--- src/rtl/fib_term_buffer.sv ---
// Fibonacci consumer stage: tags accepted terms with a saturating index, stops on
// wrap-around (term smaller than its predecessor) and buffers tagged terms in a FIFO.
module fib_term_buffer #(
    parameter int DATA_WIDTH = 32,
    parameter int IDX_WIDTH  = 8,
    parameter int DEPTH      = 4
) (
    input  logic                    clk,
    input  logic                    resetn,
    input  logic                    in_valid,
    input  logic [DATA_WIDTH-1:0]   in_data,
    output logic                    in_ready,
    output logic                    out_valid,
    output logic [DATA_WIDTH-1:0]   out_data,
    output logic [IDX_WIDTH-1:0]    out_index,
    input  logic                    out_ready,
    output logic                    overflow,
    output logic [$clog2(DEPTH):0]  count
);

    localparam int PTR_W = $clog2(DEPTH);
    localparam int CNT_W = PTR_W + 1;
    localparam logic [CNT_W-1:0]     FULL    = CNT_W'(DEPTH);
    localparam logic [IDX_WIDTH-1:0] IDX_MAX = '1;

    function automatic logic [IDX_WIDTH-1:0] sat_inc(input logic [IDX_WIDTH-1:0] v);
        return (v == IDX_MAX) ? v : v + IDX_WIDTH'(1);
    endfunction

    logic [DATA_WIDTH-1:0] mem_data [DEPTH];
    logic [IDX_WIDTH-1:0]  mem_idx  [DEPTH];
    logic [PTR_W-1:0]      wr_ptr;
    logic [PTR_W-1:0]      rd_ptr;
    logic [CNT_W-1:0]      cnt;
    logic [DATA_WIDTH-1:0] prev;
    logic [IDX_WIDTH-1:0]  next_idx;
    logic                  ovf;

    logic push_cand;
    logic wrap;
    logic push;
    logic pop;

    // in_ready is a function of registered state only, so no path from out_ready
    assign in_ready  = (cnt != FULL) && !ovf;
    assign out_valid = (cnt != '0);
    assign push_cand = in_valid && in_ready;
    assign wrap      = push_cand && (in_data < prev);
    assign push      = push_cand && !wrap;
    assign pop       = out_valid && out_ready;

    assign out_data  = mem_data[rd_ptr];
    assign out_index = mem_idx[rd_ptr];
    assign overflow  = ovf;
    assign count     = cnt;

    always_ff @(posedge clk) begin
        if (!resetn) begin
            wr_ptr   <= '0;
            rd_ptr   <= '0;
            cnt      <= '0;
            prev     <= '0;
            next_idx <= '0;
            ovf      <= 1'b0;
        end else begin
            if (wrap) begin
                ovf <= 1'b1;
            end
            if (push) begin
                wr_ptr   <= wr_ptr + PTR_W'(1);
                prev     <= in_data;
                next_idx <= sat_inc(next_idx);
            end
            if (pop) begin
                rd_ptr <= rd_ptr + PTR_W'(1);
            end
            if (push && !pop) begin
                cnt <= cnt + CNT_W'(1);
            end else if (pop && !push) begin
                cnt <= cnt - CNT_W'(1);
            end
        end
    end

    // Storage carries no reset; occupancy alone decides what is valid
    always_ff @(posedge clk) begin
        if (push) begin
            mem_data[wr_ptr] <= in_data;
            mem_idx[wr_ptr]  <= next_idx;
        end
    end

endmodule

--- config.mk ---
export PLATFORM = ihp-sg13g2
export DESIGN_NAME = fib_term_buffer
export DESIGN_NICKNAME = d
export VERILOG_FILES = /design/src/rtl/fib_term_buffer.sv
export SDC_FILE = /design/constraint.sdc
export NUM_CORES = 1
export LEC_CHECK = 0
export BUFFER_PORTS_ARGS = -buffer_cell sg13g2_buf_2
export CELL_PAD_IN_SITES_DETAIL_PLACEMENT = 1
export CELL_PAD_IN_SITES_GLOBAL_PLACEMENT = 1
export CORE_MARGIN = 35
export CORE_UTILIZATION = 50
export CTS_BUF_LIST = sg13g2_buf_2 sg13g2_buf_4 sg13g2_buf_8
export DETAILED_ROUTE_END_ITERATION = 10
export GPL_TIMING_DRIVEN = 0
export PLACE_DENSITY_LB_ADDON = 0.1
export SYNTH_ARGS = -nofsm -noshare
export SYNTH_HDL_FRONTEND = slang
export SYNTH_SLANG_ARGS = --single-unit
--- constraint.sdc ---
create_clock -name clk -period 2.9 [get_ports clk]
set_clock_uncertainty 0.2 [all_clocks]
set_input_delay 0.725 -clock clk [delete_from_list [all_inputs] [get_ports clk]]
set_output_delay 0.725 -clock clk [all_outputs]
set_load 0.02 [all_outputs]
==> summary.md, run 1 <==
| Metric | Value |
|---|---|
| Status | `complete, no violations` |
| Worst-Skew Late Latency | `270 ps` |
| Flop pwr share | `63.4%` |
| Combinational Power Share | `17.4%` |
| Post-route ant nets | `0` |
| Sequential-to-total area share from yosys stat | `54.2%` |
| Pwr Density | `365 mW/mm^2` |
| CTS tree | `built` |
| DRT Wirelength | `36200 um` |
| # IOs | `82` |
| Post-Layout Inst Area | `0.0222 sq mm` |
| DP HPWL | `28100 um` |
| First-pass DRT Iterations | `4` |
| First-pass GRT wire length | `55800 um` |
| Share of cells above drive strength 1 | `13.1%` |
| Worst Path Max Fanout | `8` |
| Worst r2r dst | `mem_data[0][28]` |
| Number of global-route vias before repair | `7695` |
| Clk slew on worst S/H paths | `30 ps` |
| Routability congestion estimate | `0.497` |
| Yosys warns | `1` |
| GRT overflow | `0` |
| CP Class | `primary input to flip-flop` |
| Net Sw Power | `1.55 mW` |
| Placed Cells incl. Taps | `1146` |
| Metal2 WL | `19600 um` |
| Wire length per cell | `30.5 um` |
| Max-slew headroom | `82.8%` |
| Rows | `50` |
| # Max-Cap Violations | `0` |
| Crit. Startpoint | `in_data[3]` |
| Worst slack, placed | `-589 ps` |
| Routed wl Metal4 | `718 um` |
| Final setup fails | `0` |
| Avg Synthesized Cell Area | `22.8 sq um` |
| Crit path time final | `2740 ps` |
| Cell Count, Final, Fillers Out | `1187` |
| Full die area | `0.0702 sq mm` |
| Synth top area cells | `dfrbpq_1 (54%), mux2_1 (16%), mux4_1 (8.0%)` |
| N_taps | `0` |
| Largest area contributor in the netlist | `dfrbpq_1` |
| Placed Instance Area | `0.0214 sq mm` |
| Synth unique cells | `35` |
| CTS H-Tree Depth | `2` |
| Worst setup margin | `162 ps` |
| Fmax | `0.365 GHz` |
| Final Hold Viols | `0` |
| Worst Reg-to-Reg Cells | `12` |
| CP required | `2850 ps` |
| RSZ-0062 raised after global routing | `no` |
| Cts bufs inserted | `32` |
| Die Ht | `265 um` |
| Initial antenna violation count | `0` |
| Initial core utilization | `51.6%` |
| I/O Buffers | `50` |
| Internal Pwr Total | `6.56 mW` |
| Area Growth Syn to Fin | `17.0%` |
| Detailed-route via count | `6949` |
| Share of the synthesized area in the top cell type | `54.2%` |
| CP Capture Type | `flip-flop` |
| Mapped cell area | `0.0190 sq mm` |
| Ys flop type | `dfrbpq_1` |
| Synthesized instance count | `834` |
| Switching part of the total power | `19.1%` |
| Synth Register Bits | `210` |
| GRT Util Overall | `6.80%` |
| Flop2flop setup slack | `500 ps` |
| Vias per cell | `5.85` |
| Leakage Power | `944 nW` |
| Total negative slack | `0 ps` |
| Worst r2r src | `prev[26]` |
| Diodes inserted | `0` |
| Clock tree sinks | `210` |
| Crit path to | `mem_data[0][28]` |
| Die X | `265 um` |
| Pins over their fanout limit | `0` |
| Core area | `0.0368 sq mm` |
| Worst EP arrival | `2690 ps` |
| Initial drt markers | `232` |
| Tcrit/Tclk final | `94.4%` |
| Hold Crit Class | `flip-flop to flip-flop` |
| Clock Path Buffers | `3` |
| Pwr Total | `8.12 mW` |
| Drt drc | `0` |
| Peak VDD IR | `7.06 mV` |
| Largest net degree at the start of global routing | `9` |
| Metal3 WL | `15900 um` |
| Max Transition Viols Final | `0` |
| Least-Margin Pin Slew | `432 ps` |
| Hold Buf Count CTS | `0` |
| Clock share of power | `19.2%` |
| Final Net Count | `1222` |
| Root Driver | `buf_8` |
| Worst setup SP type | `primary input` |
==> cell type report <==
class | count | area [sq um]
buffer | 91 | 1060
clock buffer | 33 | 778
clock inverter | 2 | 16.3
fill | 2196 | 14600
inverter | 18 | 98.0
multi-input combinational | 514 | 7560
sequential | 210 | 10300
tie | 210 | 1520
timing repair buffer | 109 | 909
==> sequential cells by signal, indices dropped and copies added, names as in the netlist, named ones only <==
register,cells
mem_data,128
mem_idx,32
prev,32
next_idx,8
count,3
rd_ptr,2
wr_ptr,2
overflow,1
==> layer usage <==
metal   part of all wire, %  up-vias  track usage, %
Metal1                    -     3702               -
Metal2                   54     3167            16.9
Metal3                   44       80            10.8
Metal4                  2.0        0           0.147
Metal5                    0        -               0
==> cell usage in the layout, fill, tap and decap left out, types with 18 or more instances in the layout <==
master / instances
o21ai_1: 52
buf_1: 90
nand2b_1: 25
tiehi: 210
nand3_1: 35
nor2b_1: 19
buf_8: 53
mux4_1: 40
dfrbpq_1: 210
nand2_1: 18
buf_2: 85
a21oi_1: 52
mux2_1: 168
inv_1: 19
==> per-stage QoR <==
stage	utilization [%]	hold slack, ps
final	60.3	97.3
after detailed placement	58.0	94.4
after floorplan	-	77.6
after global routing	60.3	122
after CTS	60.3	102
after global placement	56.9	91.8
==> Yosys cell counts, drive strengths merged, types with 8 or more instances <==
library cell / n
mux4: 40
o21ai: 52
nor2: 17
buf: 91
inv: 18
dfrbpq: 210
nand2: 19
a221oi: 10
nand2b: 26
mux2: 168
xor2: 8
nand3: 35
nor2b: 22
and2: 17
nor4: 12
a21oi: 56
==> timing repair <==
item,in CTS,in global routing
setup buffers,6,0
resized for setup,8,3
pin swaps,3,0
endpoints found under the setup margin,64,97
endpoints found under the hold margin,0,0
==> worst max-delay path: stages <==
cell and delay [ps]:
buf_1 90, buf_2 140, nand2b_1 90, a221oi_1 70, nor4_1 210, o21ai_1 140
a21o_1 160, a21o_1 120, buf_4 80, buf_8 80, buf_2 140, a21oi_2 90
buf_2 120, buf_8 90, buf_2 160, mux2_1 200
==> power groups by stage <==
stage	combinational [mW]	sequential (mW)	clock, mW
floorplan	1.06	5.10	0
global placement	1.37	5.18	0
detailed placement	1.42	5.20	0
CTS	1.44	5.15	1.58
global route	1.54	5.21	1.68
finish	1.41	5.15	1.56
==> logic make-up after synthesis <==
kind of cell           synth area share [%]
other                                0.0382
AO/OA/AOI/OAI                          6.42
XOR/XNOR                              0.993
flip-flops                             54.2
AND/OR/NAND/NOR                        8.23
multiplexers                           24.1
buffers and inverters                  6.09
==> how the worst min path moves through the flow <==
stage                         start         endpoint  slack [ps]  depth (start not counted)
floorplan                   prev[0]          prev[0]          80                          2
global placement            prev[0]          prev[0]          90                          2
detailed placement          prev[0]          prev[0]          90                          2
CTS                         prev[0]          prev[0]         100                          2
global route        mem_data[1][14]  mem_data[1][14]         120                          1
finish                      prev[0]          prev[0]         100                          2
(Power assumes the default switching activity.)
==> run 2: changes to the inputs <==
==> config.mk (replaced) <==
export PLATFORM = ihp-sg13g2
export DESIGN_NAME = fib_term_buffer
export DESIGN_NICKNAME = d
export VERILOG_FILES = /design/src/rtl/fib_term_buffer.sv
export SDC_FILE = /design/constraint.sdc
export NUM_CORES = 1
export LEC_CHECK = 0
export BUFFER_PORTS_ARGS = -buffer_cell sg13g2_buf_2
export CORE_MARGIN = 35
export CORE_UTILIZATION = 50
export CTS_BUF_LIST = sg13g2_buf_2 sg13g2_buf_4 sg13g2_buf_8
export DETAILED_ROUTE_END_ITERATION = 10
export GPL_TIMING_DRIVEN = 0
export PLACE_DENSITY = 0.7
export SLEW_MARGIN = 10
export SYNTH_ARGS = -nofsm -noshare
export SYNTH_HDL_FRONTEND = slang
export SYNTH_SLANG_ARGS = --single-unit
==> summary.md, run 2 (synthesis gave the netlist of run 1 again) <==
| Metric | Value |
|---|---|
| Drt drc | `0` |
| Pins over their fanout limit | `0` |
| Status | `complete, no violations` |
| CP required | `2850 ps` |
| Highest-count cells in the layout ignoring fill and taps | `dfrbpq_1 (210), tiehi (210), mux2_1 (168), buf_1 (93), buf_2 (79)` |
| DRT Wirelength | `35300 um` |
| Pwr Density | `365 mW/mm^2` |
| CTS H-Tree Depth | `2` |
| Final Hold Viols | `0` |
| Hold WS | `99.4 ps` |
| Post-route ant nets | `0` |
| Initial core utilization | `51.6%` |
| Routability congestion estimate | `0.496` |
| GRT overflow | `0` |
| Core area | `0.0368 sq mm` |
| Area Growth Syn to Fin | `17.2%` |
| RSZ-0062 raised after global routing | `no` |
| Wire length per cell | `29.8 um` |
| Share of cells above drive strength 1 | `12.8%` |
| Clock tree sinks | `210` |
| # Max-Cap Violations | `0` |
| Diodes inserted | `0` |
| Initial drt markers | `312` |
| Detailed-route via count | `6941` |
| Crit path time final | `2760 ps` |
| Final setup fails | `0` |
| I/O Buffers | `50` |
| First-pass GRT wire length | `53100 um` |
| Max reg flops | `128` |
| Vias per cell | `5.85` |
| Fmax | `0.362 GHz` |
| Root Driver | `buf_8` |
| Largest net degree at the start of global routing | `9` |
| Initial antenna violation count | `0` |
| Clock Path Buffers | `3` |
| Total negative slack | `0 ps` |
| Worst-Skew Late Latency | `270 ps` |
| # IOs | `82` |
| Worst Path Max Fanout | `8` |
| Number of global-route vias before repair | `7399` |
| Hold Crit Class | `flip-flop to flip-flop` |
| Clk slew on worst S/H paths | `30 ps` |
| Cts bufs inserted | `32` |
| Fillers | `1839` |
| Max Transition Viols Final | `0` |
| CP Class | `primary input to flip-flop` |
| Leakage Power | `1050 nW` |
| Rows | `50` |
| Worst slack, placed | `-515 ps` |
| First-pass DRT Iterations | `4` |
| Die Ht | `265 um` |
| Hold Buf Count CTS | `0` |
| Peak VDD IR | `5.17 mV` |
| Worst setup SP type | `primary input` |
| Multi-input gate area | `0.00756 sq mm` |
| Worst EP arrival | `2710 ps` |
| Least-Margin Pin Slew | `450 ps` |
| N_taps | `0` |
| Final Net Count | `1222` |
| Worst setup margin | `136 ps` |
| GRT Util Overall | `6.54%` |
| Tcrit/Tclk final | `95.3%` |
| Sequential cell area | `0.0103 sq mm` |
| Biggest register | `mem_data` |
| CTS tree | `built` |
| Largest regs | `mem_data (128), mem_idx (32), prev (32)` |
| DP HPWL | `27100 um` |
| CP Capture Type | `flip-flop` |
| Core Util, Final | `60.4%` |
| Die X | `265 um` |
| Full die area | `0.0702 sq mm` |
| Max-slew headroom | `82.1%` |
==> run 2: cell count changes in the layout (fill, tap and decap cells not counted) <==
cell	before	now
buf_4	5	6
inv_8	0	1
buf_8	53	55
buf_1	90	93
inv_4	1	0
inv_1	19	18
buf_2	85	79
==> run 2: timing repair <==
action,4_1_cts,5_1_grt
pin swaps,3,1
endpoints found under the setup margin,64,64
gates resized for setup,5,6
cloned,0,0
setup buffers,6,0
==> run 2: path summary, 6_finish.rpt <==
kind / start / end / slack (ps) / cells after the start
worst max-delay path: in_data[16] / mem_data[0][17] / 140 / 16
worst min register to register: prev[0] / prev[0] / 100 / 2
worst min-delay path: prev[0] / prev[0] / 100 / 2
worst max register to register: prev[26] / mem_data[0][17] / 510 / 14
==> run 2: final cells by class <==
cell class                 count  area share, %
sequential                   210           46.2
multi-input combinational    514           33.9
tie                          210           6.85
buffer                        91           4.76
timing repair buffer         109           4.21
clock buffer                  33           3.50
inverter                      18          0.440
clock inverter                 1         0.0815
==> run 2: worst max-delay path: stages <==
cell	delay, ps
buf_2	60
buf_1	160
inv_1	80
nor4_1	160
nor4_1	90
a221oi_1	150
buf_2	130
nand2_2	60
a21o_1	110
buf_4	80
buf_8	70
buf_2	130
a21oi_2	130
buf_8	110
buf_1	230
mux2_1	220
==> run 2: power by group <==
part | internal [mW] | switching [mW]
clock network | 0.846 | 0.727
logic | 0.818 | 0.593
registers | 4.90 | 0.246
total | 6.57 | 1.57
==> run 2: per-layer routing <==
| layer | track usage [%] | vias to the layer above | wire length (um) |
|---|---|---|---|
| Metal5 | 0 | - | 0 |
| Metal4 | 0 | 0 | 398 |
| Metal3 | 10.4 | 73 | 15600 |
| Metal2 | 16.4 | 3184 | 19300 |
| Metal1 | - | 3684 | - |
==> run 2: per-stage QoR <==
stage / std cells / power [mW] / cell area, sq um
floorplan: 1043 / 6.16 / 20500
global placement: 1093 / 6.55 / 21000
CTS: 1186 / 8.19 / 22200
finish: 1186 / 8.13 / 22300
detailed placement: 1146 / 6.61 / 21400
global route: 1186 / 8.43 / 22300
==> run 3: changes to the inputs <==
--- a/config.mk
+++ b/config.mk
@@ -11,7 +11,7 @@
 export CTS_BUF_LIST = sg13g2_buf_2 sg13g2_buf_4 sg13g2_buf_8
 export DETAILED_ROUTE_END_ITERATION = 10
 export GPL_TIMING_DRIVEN = 0
-export PLACE_DENSITY = 0.7
+export PLACE_DENSITY = 0.73
 export SLEW_MARGIN = 10
 export SYNTH_ARGS = -nofsm -noshare
 export SYNTH_HDL_FRONTEND = slang
==> constraint.sdc (replaced) <==
create_clock -name clk -period 2.2 [get_ports clk]
set_clock_uncertainty 0.2 [all_clocks]
set_input_delay 0.55 -clock clk [delete_from_list [all_inputs] [get_ports clk]]
set_output_delay 0.55 -clock clk [all_outputs]
set_load 0.02 [all_outputs]
==> summary.md, run 3 (synthesis gave the netlist of run 1 again) <==
| Metric | Value |
|---|---|
| Pwr Total | `10.9 mW` |
| Share of cells above drive strength 1 | `18.6%` |
| Initial drt markers | `325` |
| Post-Layout Inst Area | `0.0239 sq mm` |
| Highest-count cells in the layout ignoring fill and taps | `dfrbpq_1 (210), tiehi (210), mux2_1 (168), buf_2 (78)` |
| Worst setup SP type | `primary input` |
| Root Driver | `buf_8` |
| First-pass DRT Iterations | `4` |
| Max Transition Viols Final | `0` |
| DP HPWL | `27100 um` |
| Die X | `265 um` |
| First-pass GRT wire length | `53900 um` |
| Routability congestion estimate | `0.494` |
| Leakage Power | `997 nW` |
| I/O Buffers | `50` |
| Biggest register | `mem_data` |
| Fmax | `0.440 GHz` |
| Clock share of power | `18.8%` |
| Wire length per cell | `30.0 um` |
| Hold Crit Class | `flip-flop to flip-flop` |
| RSZ-0062 raised after global routing | `yes` |
| CP required | `2140 ps` |
| Full die area | `0.0702 sq mm` |
| Worst Reg-to-Reg Cells | `14` |
| Pins over their fanout limit | `0` |
| Tcrit/Tclk final | `103%` |
| Final setup fails | `84` |
| Area Growth Syn to Fin | `26.0%` |
| Placed Cells incl. Taps | `1146` |
| Failing checks | `negative setup slack` |
| Cell Count, Final, Fillers Out | `1216` |
| Core area | `0.0368 sq mm` |
| Initial core utilization | `51.6%` |
| Worst Path Max Fanout | `8` |
| Rows | `50` |
| CP Class | `primary input to flip-flop` |
| Pwr Density | `456 mW/mm^2` |
| Peak VDD IR | `6.03 mV` |
| Max reg flops | `128` |
| Worst r2r dst | `mem_data[0][24]` |
| Clk slew on worst S/H paths | `30 ps` |
| Worst slack, placed | `-989 ps` |
| Cts bufs inserted | `32` |
| Initial antenna violation count | `0` |
| Combinational Power Share | `18.9%` |
| Worst setup margin | `-72.7 ps` |
| Largest net degree at the start of global routing | `9` |
| Final Net Count | `1252` |
| DRT Wirelength | `36400 um` |
| Detailed-route via count | `7185` |
| Diodes inserted | `0` |
| Vias per cell | `5.91` |
| Drt drc | `0` |
| Max-slew headroom | `89.4%` |
| Post-route ant nets | `0` |
| Clock Path Buffers | `3` |
| Largest regs | `mem_data (128), mem_idx (32), prev (32)` |
| # IOs | `82` |
| Die Ht | `265 um` |
| Switching part of the total power | `19.1%` |
| Total negative slack | `-3580 ps` |
| Flop pwr share | `62.2%` |
| Core Util, Final | `65.0%` |
| Clock tree sinks | `210` |
| CTS tree | `built` |
| Crit path time final | `2270 ps` |
| Worst-path cell chain | `buf_4 > xor2_1 > nor4_2 > nand4_1 > a21o_1 > a21o_2 > buf_8 > buf_16 > a21oi_2 > buf_8 > buf_16 > buf_2 > mux2_1` |
| GRT Util Overall | `6.59%` |
| CP max stage delay | `210 ps` |
| # Max-Cap Violations | `0` |
| GRT overflow | `0` |
| Least-Margin Pin Slew | `265 ps` |
| Crit. Startpoint | `in_data[14]` |
| Internal Pwr Total | `8.83 mW` |
| CTS H-Tree Depth | `2` |
| N_taps | `0` |
| Slowest library cell on the worst path | `nand4_1` |
| Placed Instance Area | `0.0214 sq mm` |
| Status | `finished with violations` |
| CP Capture Type | `flip-flop` |
| Final Hold Viols | `0` |
| Crit path to | `mem_data[0][24]` |
| Hold WS | `109 ps` |
| Worst-Skew Late Latency | `270 ps` |
| Flop2flop setup slack | `50 ps` |
| Worst EP arrival | `2220 ps` |
| Net Sw Power | `2.09 mW` |
| Number of global-route vias before repair | `7417` |
| Worst r2r src | `prev[16]` |
==> run 3: repair_timing <==
item / in CTS / in global routing
hold buffers: 0 / 0
setup endpoints to repair: 237 / 192
cloned: 0 / 0
pin swaps: 17 / 22
setup buffers: 15 / 23
hold endpoints to repair: 0 / 0
resized for setup: 93 / 95
==> run 3: area by class of cell <==
| cell class | instances | area (sq um) |
|---|---|---|
| flip-flops and latches | 210 | 10300 |
| multi-input cells | 514 | 7680 |
| clock buffers | 33 | 778 |
| repair buffers | 141 | 2130 |
| inverters | 18 | 99.8 |
| fillers | 1671 | 12900 |
| plain buffers | 89 | 1410 |
| tie cells | 210 | 1520 |
| clock inverters | 1 | 18.1 |
==> run 3: routing by layer <==
layer	share of wire, %	routed length (um)	vias up	GRT usage, %
Metal5	0.060	22	-	0
Metal4	2.0	722	3	0.147
Metal3	44	16200	118	10.6
Metal2	54	19500	3315	16.2
Metal1	-	-	3749	-
==> run 3: worst min-delay path by stage <==
stage                     startpoint      end  slack, ps  cells after the start
after floorplan              prev[0]  prev[0]         80                      2
after global placement       prev[0]  prev[0]         90                      2
after detailed placement     prev[0]  prev[0]        100                      2
after CTS                    prev[0]  prev[0]        110                      2
after global routing         prev[0]  prev[0]        110                      2
final                        prev[0]  prev[0]        110                      2
==> run 3: power by group through the flow <==
stage                     Clock, mW  Combinational, mW  Sequential (mW)
after floorplan                   0               1.40             6.72
after global routing           2.21               2.24             6.86
after global placement            0               1.81             6.82
after CTS                      2.08               1.96             6.79
after detailed placement          0               1.87             6.85
final                          2.06               2.07             6.79
==> run 3: critical path, delay by kind of cell <==
family | cells | cell delay, ps
buf+inv | 6 | 510
compound gates | 3 | 480
simple gates | 2 | 390
mux | 1 | 160
xor+xnor | 1 | 110
